## config.mk

```make
export PLATFORM = ihp-sg13g2
export DESIGN_NAME = conv_pool
export DESIGN_NICKNAME = d
export VERILOG_FILES = /design/src/rtl/conv_pkg.sv /design/src/rtl/conv_pool_max4.sv /design/src/rtl/conv_pool.sv
export SDC_FILE = /design/constraint.sdc
export NUM_CORES = 1
export LEC_CHECK = 0
export BUFFER_PORTS_ARGS = -buffer_cell sg13g2_buf_2
export CAP_MARGIN = 10
export CORE_ASPECT_RATIO = 0.6
export CORE_MARGIN = 20
export CORE_UTILIZATION = 57
export CTS_CLUSTER_SIZE = 7
export DETAILED_ROUTE_END_ITERATION = 12
export PLACE_DENSITY = 0.86
export SYNTH_ARGS = -nofsm -noshare
export SYNTH_HDL_FRONTEND = slang
export SYNTH_SLANG_ARGS = --single-unit
```

## constraint.sdc

```tcl
create_clock -name clk -period 3.25 [get_ports clk]
set_input_delay 0.65 -clock clk [delete_from_list [all_inputs] [get_ports clk]]
set_output_delay 0.65 -clock clk [all_outputs]
set_load 0.1 [all_outputs]
```

## src/rtl/conv_pkg.sv

```systemverilog
// Shared constants and types for the conv datapath and its 2x2 max-pool stage.
package conv_pkg;
  localparam int DW       = 16;
  localparam int DIM_W    = 4;
  localparam int MAX_COLS = 15;

  typedef logic [DW-1:0] sample_t;

  typedef enum logic [2:0] {
    S_IDLE,
    S_EVEN,
    S_ODD,
    S_DRAIN,
    S_FIN
  } state_t;
endpackage

```

## src/rtl/conv_pool_max4.sv

```systemverilog
// Combinational unsigned maximum of four samples (one 2x2 pooling window).
module max4
  import conv_pkg::*;
(
  input  sample_t i_a,
  input  sample_t i_b,
  input  sample_t i_c,
  input  sample_t i_d,
  output sample_t o_y
);
  sample_t w_ab, w_cd;

  assign w_ab = (i_a > i_b) ? i_a : i_b;
  assign w_cd = (i_c > i_d) ? i_c : i_d;
  assign o_y  = (w_ab > w_cd) ? w_ab : w_cd;
endmodule

```

## src/rtl/conv_pool.sv

```systemverilog
// 2x2 stride-2 max-pool over a row-major sample stream; even rows are parked
// in a line buffer and pooled as the following odd row streams in.
module conv_pool
  import conv_pkg::*;
(
  input  logic             clk,
  input  logic             rst_n,
  input  logic             start,
  input  logic [DIM_W-1:0] in_row,
  input  logic [DIM_W-1:0] in_col,
  input  sample_t          in_data,
  input  logic             in_valid,
  output sample_t          out_data,
  output logic             out_valid,
  output logic             busy,
  output logic             done
);
  state_t           r_state, w_next;
  logic [DIM_W-1:0] r_rows, r_cols, r_row, r_col;
  sample_t          r_linebuf [MAX_COLS];
  sample_t          r_prev;
  sample_t          r_out_data;
  logic             r_out_valid, r_busy, r_done;

  logic             w_last_col, w_beat, w_fire;
  logic [DIM_W:0]   w_rows_left;
  sample_t          w_max;

  assign w_last_col  = (r_col == r_cols - DIM_W'(1));
  // Rows still to come after the current one.
  assign w_rows_left = {1'b0, r_rows} - {1'b0, r_row} - (DIM_W+1)'(1);
  assign w_beat      = in_valid && (r_state == S_EVEN || r_state == S_ODD || r_state == S_DRAIN);
  assign w_fire      = in_valid && (r_state == S_ODD) && r_col[0];

  // Even-column partner index is c with bit 0 cleared, i.e. c-1 for odd c.
  max4 u_max4 (
    .i_a (r_linebuf[{r_col[DIM_W-1:1], 1'b0}]),
    .i_b (r_linebuf[r_col]),
    .i_c (r_prev),
    .i_d (in_data),
    .o_y (w_max)
  );

  always_comb begin
    w_next = r_state;
    case (r_state)
      S_IDLE:
        if (start) begin
          if (in_row == '0 || in_col == '0)                    w_next = S_FIN;
          else if (in_row < DIM_W'(2) || in_col < DIM_W'(2))   w_next = S_DRAIN;
          else                                                 w_next = S_EVEN;
        end
      S_EVEN:
        if (in_valid && w_last_col)
          w_next = (w_rows_left != '0) ? S_ODD : S_FIN;
      S_ODD:
        if (in_valid && w_last_col) begin
          if (w_rows_left >= (DIM_W+1)'(2))      w_next = S_EVEN;
          else if (w_rows_left == (DIM_W+1)'(1)) w_next = S_DRAIN;
          else                                   w_next = S_FIN;
        end
      S_DRAIN:
        if (in_valid && w_last_col && w_rows_left == '0)
          w_next = S_FIN;
      S_FIN:   w_next = S_IDLE;
      default: w_next = S_IDLE;
    endcase
  end

  always_ff @(posedge clk) begin
    if (!rst_n) begin
      r_state     <= S_IDLE;
      r_rows      <= '0;
      r_cols      <= '0;
      r_row       <= '0;
      r_col       <= '0;
      r_prev      <= '0;
      r_out_data  <= '0;
      r_out_valid <= 1'b0;
      r_busy      <= 1'b0;
      r_done      <= 1'b0;
    end else begin
      r_state     <= w_next;
      r_out_valid <= w_fire;
      r_done      <= (w_next == S_FIN);
      r_busy      <= (w_next == S_EVEN || w_next == S_ODD || w_next == S_DRAIN);
      if (w_fire) r_out_data <= w_max;
      if (r_state == S_IDLE && start) begin
        r_rows <= in_row;
        r_cols <= in_col;
        r_row  <= '0;
        r_col  <= '0;
      end else if (w_beat) begin
        if (w_last_col) begin
          r_col <= '0;
          r_row <= r_row + DIM_W'(1);
        end else begin
          r_col <= r_col + DIM_W'(1);
        end
      end
      if (in_valid && r_state == S_ODD && !r_col[0]) r_prev <= in_data;
    end
  end

  // Line buffer carries no reset; every entry is written before it is read.
  always_ff @(posedge clk) begin
    if (in_valid && r_state == S_EVEN) r_linebuf[r_col] <= in_data;
  end

  assign out_data  = r_out_data;
  assign out_valid = r_out_valid;
  assign busy      = r_busy;
  assign done      = r_done;
endmodule

```

==> impl_metrics.csv, run 1 <==
group,metric,value,unit
outcome,status,"finished with violations",
outcome,violations,"negative setup slack",
global_route,grt_pass1_vias,15595,
detailed_routing,drt-metal2-wl,35.6,mm
floorplanning,die_y,225,µm
cts,cts-htree-levels,3,
timing,final-setup-viol-count,15,
floorplanning,start_util,58.2,%
timing,finalCritPeriodShare,109,%
detailed_routing,wl,78.3,mm
logic_synthesis,ys_warn_count,1,
timing,clock_skew,0.0118,ns
worst_hold_path,holdPathEnd,"r_linebuf[4][10]",
floorplanning,die_w,349,µm
global_route,grt_pass1_wl,117,mm
pwr,cellLeakagePower,1360,nW
timing,slew_headroom,66.3,%
global_route,antenna_found_initial,0,
pwr,ir_worst_vdd,5.19,mV
logic_synthesis,synth_top_area_share,44.7,%
detailed_routing,num_vias,15585,
setup_path,ff2ff_path_depth,26,
cts,root_buffer,"buf_16",
setup_path,slowest_delay,0.24,ns
cts,clkTransAtPathRegs,0.03,ns
setup_path,worstPathRequired,3.40,ns
detailed_routing,drt_pass1_iterations,5,
timing,slew_viol_final,0,
setup_path,cp.arrival,3.69,ns
setup_path,reg2reg_to,"out_data[13]",
detailed_routing,viasPerCell,6.60,
placement,portBuffers,46,
cts,cts_tree,"done",
setup_path,worstSetupPathType,"reg2reg",
global_route,grtUsageTotal,12.8,%
cts,cts_buffers,52,
timing,drv_fanout,0,
logic_synthesis,syn_avg_cell_area,18.3,µm²
floorplanning,core,0.0559,mm²
detailed_routing,wl_per_cell,33.1,µm
cts,clk_latency,0.28,ns
floorplanning,boundaryPins,47,
detailed_routing,route.metal4.wl,4.87,mm
worst_hold_path,min_path_type,"reg2reg",
finish,antennaDiodeCount,0,
detailed_routing,drtIter0Drc,1047,
worst_hold_path,min-delay-start,"r_linebuf[4][10]",
setup_path,cp_max_fo,8,
global_route,grt_overflow,0,
pwr,p_per_area,297,mW/mm²
logic_synthesis,syn_area,0.0326,mm²
finish,design_area,0.0393,mm²
timing,worst_pin_slew,0.846,ns
cts,clock_sinks,297,
setup_path,start_kind,"flop",
finish,layout-drive-gt1-share,10.0,%
setup_path,critPathTopFamily,"simple AND/OR/NAND/NOR gates",
setup_path,cp_slowest_cell,"mux4_1",
logic_synthesis,synth-seq-cells,297,
logic_synthesis,synth_common_cells,"dfrbpq_1 (297), mux2_1 (280), o21ai_1 (153)",
global_route,grt_max_degree,9,
logic_synthesis,synth_cell_types,40,
timing,hold_viol_final,0,
detailed_routing,top_layer_used,"Metal5",
setup_path,end_kind,"flop",
placement,gp_congestion,0.553,
timing,rsz0062_at_grt,"true",
placement,detailed_place_hpwl,58.6,mm
cts,cts_buffer_depth,3,
detailed_routing,drt_drc_violations_left,0,
placement,post_dp_cell_area,0.0360,mm²
timing,fin_tns_setup,-3.74,ns
logic_synthesis,yosysTopAreaCell,"dfrbpq_1",
setup_path,timing.critical_path.buf_inv,11,
detailed_routing,wl_metal3,37.4,mm
setup_path,regToRegSetupSlack,-0.29,ns
cts,ctsHoldBuffers,0,
logic_synthesis,synth_area_leaders,"dfrbpq_1 (45%), mux2_1 (16%), mux4_1 (4.8%)",
timing,fmax,282,MHz
finish,num-nets-final,2385,
timing,min_period,3.54,ns
logic_synthesis,yosysSeqAreaShare,44.7,%
worst_hold_path,whs_path_depth,2,
logic_synthesis,yosysMostFrequentCell,"dfrbpq_1",
floorplanning,design.die.area,0.0785,mm²
timing,setup_slack,-0.290,ns
logic_synthesis,ys.flop_type,"dfrbpq_1",
finish,area_growth,20.7,%
logic_synthesis,postSynthCellCount,1776,
timing,worst_hold_slack,0.282,ns
floorplanning,nWellTaps,0,
detailed_routing,postRouteAntennaNets,0,
run,cap_viol_max_count,0,
floorplanning,rows,48,
state kept, by name, indices dropped and copies added (netlist names), named ones only:
| name | flops |
|---|---|
| busy | 1 |
| r_prev | 16 |
| r_col | 4 |
| r_state | 3 |
| r_linebuf | 240 |
| r_rows | 4 |
| out_valid | 1 |
| r_cols | 4 |
| r_row | 4 |
| out_data | 16 |
worst max-delay path by stage:
stage	cells past startpoint	from	to
3_3_place_gp	19	in_data[10]	out_data[9]
6_report	26	flop	out_data[13]
3_5_place_dp	23	flop	out_data[3]
5_1_grt	26	flop	out_data[9]
2_1_floorplan	21	in_data[10]	out_data[12]
4_1_cts	26	flop	out_data[13]
routing by layer:
| metal | vias up | global-route usage [%] |
|---|---|---|
| Metal1 | 7370 | - |
| Metal4 | 27 | 0.492 |
| Metal3 | 856 | 22.3 |
| Metal5 | - | 0.0996 |
| Metal2 | 7332 | 28.9 |
layout make-up:
type	count	area, µm²
Tie cell	297	2160
Clock inverter	1	10.9
Fill cell	2314	16600
Clock buffer	57	2590
Inverter	46	258
Timing Repair Buffer	444	4340
Multi-Input combinational cell	1219	15400
Sequential cell	297	14600
power by group:
group | internal (mW) | switching, mW
Sequential | 5.16 | 0.0794
Combinational | 1.32 | 1.35
Clock | 2.55 | 1.22
Total | 9.03 | 2.65
worst register-to-register path, delay by kind of cell, from the launching register on:
kind / cells / stage delay [ns]
simple gates: 8 / 1.19
buf+inv: 11 / 1.05
compound gates: 5 / 0.54
mux: 2 / 0.44
flops: 1 / 0.20
cell families after synthesis:
group	Yosys count	synth area share, %
simple gates	555	15.4
other cells	1	0.0223
xor+xnor	36	1.60
mux	321	20.4
flops	297	44.7
compound gates	307	9.72
buf+inv	259	8.18
per-stage QoR:
| step | cells | setup WS [ns] | util, % | total power, mW |
|---|---|---|---|---|
| CTS | 2348 | -0.180 | 69.9 | 11.4 |
| global placement | 2264 | -0.223 | 64.4 | 7.35 |
| global route | 2361 | -0.460 | 70.3 | 12.0 |
| floorplan | 2072 | 0.0811 | - | 6.84 |
| detailed placement | 2268 | -0.435 | 64.5 | 7.43 |
| finish | 2361 | -0.290 | 70.3 | 11.7 |
cells in the final DEF (no fill, tap or decap), drive strengths merged:
cell    count
o21ai     153
xor2       11
nor3       32
nor2b      34
mux2      280
dfrbpq    297
nand2     141
a221oi     44
or3        18
nand3b     16
nand4      14
mux4       41
and3       14
nor4       13
a21o       19
a21oi      72
nand3      35
or4         7
inv        47
or2        24
nor2       93
and4       14
xnor2      25
buf       501
a22oi      19
and2       53
nand2b     47
tiehi     297
what timing repair did:
item | in CTS | in global routing
endpoints found under the hold margin | 0 | 0
pin swaps | 28 | 28
setup endpoints to repair | 15 | 15
resized for setup | 32 | 24
setup buffers | 24 | 15
Note: power is estimated with default switching activity, not from simulation.
==> run 2, diff against run 1 <==
Settings changed: PLACE_DENSITY 0.86 to not set, PLACE_DENSITY_LB_ADDON set to 0.25.
==> run 2 against run 1 <==
  * The run still ends with negative setup slack unresolved
  * Sequential cell count stayed put
  * Via count is 3.7% lower
  * Cell count is 2.4% higher
  * Clock-buffer cell count stayed put
  * Critical path depth stayed put
  * Register-to-register slack better by 0.13 ns
  * Cell area is 1.2% higher
  * Total power hardly changed
  * First-iteration DRC count is 30% lower
  * Clock power hardly changed
  * Core utilization is 0.84 points higher
  * Global-route usage is 0.66 points lower
  * Critical path type unchanged
  * Critical endpoint is now out_data[0]
==> impl_metrics.csv, run 2 (synthesis results as in run 1) <==
group,metric,value,unit
placement,dp_slack,-0.252,ns
cts,cts_buffers,52,
pwr,ir_worst_vdd,7.02,mV
timing,fmax,293,MHz
finish,final_cell_mix,"buf_1 (336), tiehi (297), dfrbpq_1 (294)",
timing,min_period,3.41,ns
global_route,grtUsageTotal,12.1,%
global_route,antenna_found_initial,0,
cts,clkTransAtPathRegs,0.02,ns
detailed_routing,viasPerCell,6.21,
finish,area_growth,22.1,%
setup_path,cp_max_fo,8,
global_route,grt_pass1_vias,15277,
finish,layout_commonest_cell,"buf_1",
cts,clock_sinks,297,
floorplanning,die_w,349,µm
cts,cts-htree-levels,3,
floorplanning,design.die.area,0.0785,mm²
setup_path,worstSetupPathType,"reg2reg",
global_route,grt_overflow,0,
timing,clock_skew,0.00938,ns
cts,cts_tree,"done",
cts,root_buffer,"buf_16",
floorplanning,start_util,58.2,%
cts,cts_buffer_depth,3,
floorplanning,rows,48,
timing,slew_headroom,72.6,%
finish,num-nets-final,2441,
global_route,grt_pass1_wl,112,mm
detailed_routing,drt_drc_violations_left,0,
detailed_routing,wl,73.9,mm
detailed_routing,num_vias,15005,
floorplanning,boundaryPins,47,
setup_path,end_kind,"flop",
outcome,violations,"negative setup slack",
finish,layout-drive-gt1-share,10.8,%
timing,hold_viol_final,0,
outcome,status,"finished with violations",
timing,setup_slack,-0.162,ns
timing,final-setup-viol-count,15,
setup_path,cp.arrival,3.56,ns
finish,largest_register_ffs,240,
finish,final_cells,2417,
timing,fin_tns_setup,-1.82,ns
timing,worst_pin_slew,0.686,ns
pwr,cellLeakagePower,1310,nW
timing,finalCritPeriodShare,105,%
finish,top_register,"r_linebuf",
setup_path,timing.critical_path.buf_inv,11,
timing,drv_fanout,0,
global_route,grt_max_degree,9,
placement,gp_congestion,0.534,
floorplanning,core,0.0559,mm²
detailed_routing,postRouteAntennaNets,0,
pwr,p_total,11.7,mW
setup_path,worstPathRequired,3.40,ns
detailed_routing,drtIter0Drc,735,
setup_path,cp_slowest_cell,"dfrbpq_2",
worst_hold_path,min_path_type,"reg2reg",
floorplanning,nWellTaps,0,
setup_path,crit_top_cell,"a221oi_1",
cts,clk_latency,0.28,ns
pwr,p_per_area,294,mW/mm²
finish,final_core_util,71.1,%
timing,slew_viol_final,0,
cts,ctsHoldBuffers,0,
setup_path,slowest_delay,0.23,ns
floorplanning,die_y,225,µm
timing,rsz0062_at_grt,"true",
placement,post-place-cells,2299,
detailed_routing,drt_pass1_iterations,5,
setup_path,start_kind,"flop",
setup_path,critPathTopFamily,"compound AO/OA/AOI/OAI gates",
detailed_routing,wl_per_cell,30.6,µm
placement,portBuffers,46,
run,cap_viol_max_count,0,
finish,antennaDiodeCount,0,
placement,detailed_place_hpwl,56.9,mm
==> run 2: stage by stage <==
stage / hold WS [ns] / cell area (µm²)
4_1_cts: 0.284 / 39500
6_report: 0.288 / 39800
5_1_grt: 0.299 / 39800
2_1_floorplan: 0.261 / 34700
3_5_place_dp: 0.277 / 36400
3_3_place_gp: 0.272 / 36400
==> run 2: worst register-to-register path: stages (launching register included) <==
cell and delay, ns:
dfrbpq_2 0.23, buf_16 0.11, buf_2 0.09, buf_8 0.08, mux2_1 0.16, a221oi_1 0.15
a221oi_1 0.14, mux2_1 0.17, buf_1 0.09, a22oi_1 0.08, o21ai_1 0.06, a221oi_1 0.17
a221oi_1 0.13, buf_2 0.13, buf_2 0.09, nor2_2 0.13, buf_8 0.12, buf_2 0.08
nand3b_1 0.13, a221oi_1 0.21, nor4_2 0.10, a221oi_1 0.10, buf_2 0.12, buf_8 0.09
buf_1 0.08, mux2_1 0.18, a21oi_2 0.07
==> run 2: layout make-up <==
class	count	area, µm²
inverter	46	254
clock buffer	57	2590
multi-input combinational	1219	15400
tie	297	2160
sequential	297	14600
timing repair buffer	500	4790
fill	2404	16100
clock inverter	1	10.9
==> run 2: path summary, 6_finish.rpt <==
kind / slack [ns] / cells past startpoint / end / startpoint
hold reg to reg: 0.29 / 2 / r_linebuf[1][10] / r_linebuf[1][10]
setup / recovery: -0.16 / 26 / out_data[0] / flop
hold / removal: 0.29 / 2 / r_linebuf[1][10] / r_linebuf[1][10]
setup reg to reg: -0.16 / 26 / out_data[0] / flop
==> run 2: what timing repair did <==
| action | CTS | global route |
|---|---|---|
| pin swaps | 36 | 28 |
| setup buffers | 41 | 22 |
| resized for setup | 34 | 18 |
| gates cloned | 0 | 0 |
| endpoints found under the setup margin | 15 | 15 |
==> run 2: power breakdown <==
| part | internal [mW] | switching [mW] |
|---|---|---|
| registers | 5.16 | 0.0739 |
| logic | 1.33 | 1.35 |
| clock network | 2.55 | 1.22 |
==> run 2: layer usage <==
layer | part of all wire, % | track usage, % | wire (µm) | vias to the layer above
Metal5 | 0.053 | 0 | 39 | -
Metal4 | 4.2 | 0.227 | 3090 | 10
Metal3 | 49 | 22.0 | 36200 | 550
Metal2 | 47 | 26.7 | 34500 | 6955
Metal1 | - | - | - | 7490
==> run 3, diff against run 2 <==
Settings changed: CORE_UTILIZATION 57 to 49.
==> run 3 against run 2 <==
  * The flow still finishes with violations (negative setup slack)
  * Critical path type unchanged
  * Largest power group unchanged
  * Total power fell by 1.2%
  * Cell area is 0.47% lower
  * Die area increased by 14%
  * Critical endpoint is now out_data[4]
  * Sequential cell count did not move
  * Routed wire length fell by 2.8%
  * Combinational power down 5%
  * Cell count fell by 0.21%
  * Maximum frequency up 0.82%
  * Sequential share of layout area rose by 0.16 points
==> impl_metrics.csv, run 3 (synthesis results as in run 1) <==
group,metric,value,unit
detailed_routing,route.metal4.wl,2.03,mm
setup_path,cp.arrival,3.53,ns
pwr,combPwrFrac,22.2,%
setup_path,cp_slowest_cell,"mux4_1",
worst_hold_path,holdPathEnd,"r_linebuf[0][10]",
timing,worst_hold_slack,0.279,ns
pwr,cellLeakagePower,1870,nW
floorplanning,die_w,373,µm
placement,portBuffers,46,
detailed_routing,viasPerCell,6.08,
setup_path,crit_top_cell,"buf_2",
outcome,status,"finished with violations",
floorplanning,die_y,240,µm
finish,num-nets-final,2436,
setup_path,worstSetupPathType,"reg2reg",
finish,layout-drive-gt1-share,10.2,%
global_route,grtUsageTotal,10.4,%
pwr,seq_power_share,45.3,%
timing,hold_viol_final,0,
pwr,ir_worst_vdd,7.93,mV
floorplanning,boundaryPins,47,
detailed_routing,drt-metal2-wl,33.3,mm
setup_path,path_cells,"buf_8 > buf_8 > buf_2 > mux4_1 > mux2_1 > mux2_2 > xor2_1 > a21oi_1 > and4_1 > buf_2 > and2_2 > buf_2 > nor2_2 > buf_8 > buf_2 > or3_1 > a221oi_1 > nor4_1 > buf_2 > a221oi_1 > buf_8 > buf_1 > mux2_1 > a21oi_1",
finish,area_growth,21.6,%
timing,slew_viol_final,0,
finish,n_fill_cell,3294,
global_route,grt_max_degree,9,
detailed_routing,num_vias,14668,
cts,root_buffer,"buf_16",
pwr,internal-power,8.98,mW
timing,slew_headroom,75.0,%
setup_path,reg2reg_to,"out_data[4]",
floorplanning,nWellTaps,0,
setup_path,regToRegSetupSlack,-0.13,ns
cts,ctsHoldBuffers,0,
timing,rsz0062_at_grt,"true",
placement,detailed_place_hpwl,56.7,mm
finish,layout_commonest_cell,"buf_1",
setup_path,cp_max_fo,8,
setup_path,start_kind,"flop",
cts,clock_sinks,297,
timing,clock_skew,0.0116,ns
cts,cts-htree-levels,3,
global_route,antenna_found_initial,0,
cts,clkTransAtPathRegs,0.03,ns
detailed_routing,drtIter0Drc,785,
cts,cts_buffer_depth,3,
setup_path,ff2ff_path_depth,24,
detailed_routing,wl,71.8,mm
floorplanning,start_util,49.9,%
detailed_routing,drt_pass1_iterations,5,
worst_hold_path,min-delay-start,"r_linebuf[0][10]",
timing,final-setup-viol-count,15,
floorplanning,core,0.0653,mm²
finish,antennaDiodeCount,0,
detailed_routing,postRouteAntennaNets,0,
cts,cts_buffers,52,
placement,gp_congestion,0.495,
setup_path,worstPathRequired,3.40,ns
detailed_routing,top_layer_used,"Metal5",
timing,drv_fanout,0,
floorplanning,rows,52,
pwr,p_per_area,292,mW/mm²
pwr,swShare,22.2,%
floorplanning,design.die.area,0.0893,mm²
detailed_routing,wl_metal3,36.5,mm
setup_path,slowest_delay,0.29,ns
pwr,power.switching,2.57,mW
timing,min_period,3.38,ns
run,cap_viol_max_count,0,
cts,cts_tree,"done",
detailed_routing,wl_per_cell,29.8,µm
timing,fmax,295,MHz
setup_path,end_kind,"flop",
placement,post_dp_cell_area,0.0365,mm²
global_route,grt_pass1_vias,15385,
pwr,p_clk_share,32.5,%
timing,finalCritPeriodShare,104,%
worst_hold_path,min_path_type,"reg2reg",
global_route,grt_pass1_wl,109,mm
timing,worst_pin_slew,0.627,ns
global_route,grt_overflow,0,
outcome,violations,"negative setup slack",
worst_hold_path,whs_path_depth,2,
timing,setup_slack,-0.134,ns
finish,final_cell_mix,"buf_1 (336), tiehi (297), dfrbpq_1 (296)",
cts,clk_latency,0.28,ns
finish,largest_register_ffs,240,
finish,top_register,"r_linebuf",
detailed_routing,drt_drc_violations_left,0,
finish,design_area,0.0396,mm²
## run 3: cell types whose count changed in the layout (fill, tap and decap cells not counted), sizes merged
cell / before / now
buf: 557 / 552
## run 3: final cells by class
type | count | area, µm² | share of cell area (%)
multi-input combinational | 1219 | 15400 | 38.8
clock buffer | 57 | 2590 | 6.53
tie | 297 | 2160 | 5.45
sequential | 297 | 14600 | 36.8
inverter | 46 | 254 | 0.642
clock inverter | 1 | 10.9 | 0.0275
timing repair buffer | 495 | 4650 | 11.7
## run 3: worst max path at each step
stage / startpoint / slack, ns / end / cells after the start
global placement: in_data[10] / -0.15 / out_data[0] / 20
floorplan: in_data[10] / 0.08 / out_data[12] / 21
CTS: flop / -0.09 / out_data[13] / 22
global route: flop / -0.30 / out_data[13] / 24
detailed placement: flop / -0.31 / out_data[2] / 26
finish: flop / -0.13 / out_data[4] / 24
## run 3: stage by stage
step | instances | setup WS, ns | setup TNS [ns] | utilization (%) | power [mW]
finish | 2412 | -0.134 | -1.79 | 60.6 | 11.5
global route | 2412 | -0.303 | -4.33 | 60.6 | 11.9
CTS | 2395 | -0.0862 | -0.787 | 60.3 | 11.4
detailed placement | 2317 | -0.309 | -4.12 | 55.9 | 7.53
global placement | 2316 | -0.147 | -1.95 | 55.9 | 7.48
floorplan | 2072 | 0.0811 | 0 | - | 6.84
## run 3: timing repair
action                                 CTS  global route
pin swaps                               35            24
setup endpoints to repair               15            15
endpoints found under the hold margin    0             0
setup buffers                           20            17
gates resized for setup                 16            17
## run 3: power by group through the flow
stage          clock network, mW  registers, mW  logic (mW)
6_report                    3.76           5.23        2.56
5_1_grt                     3.91           5.24        2.78
4_1_cts                     3.78           5.23        2.43
3_5_place_dp                   0           5.27        2.27
3_3_place_gp                   0           5.26        2.22
2_1_floorplan                  0           5.24        1.60
## run 3: critical path, delay by kind of cell, from the launching register on
kind	cells	cell delay (ns)
compound gates	4	0.45
xor+xnor	1	0.12
buf+inv	10	1.10
flops	1	0.18
mux	4	0.79
simple gates	5	0.65
## run 3: per-layer routing
layer	vias to the layer above	GRT usage [%]
Metal5	-	0
Metal4	5	0.170
Metal3	391	19.4
Metal2	6806	22.2
Metal1	7466	-
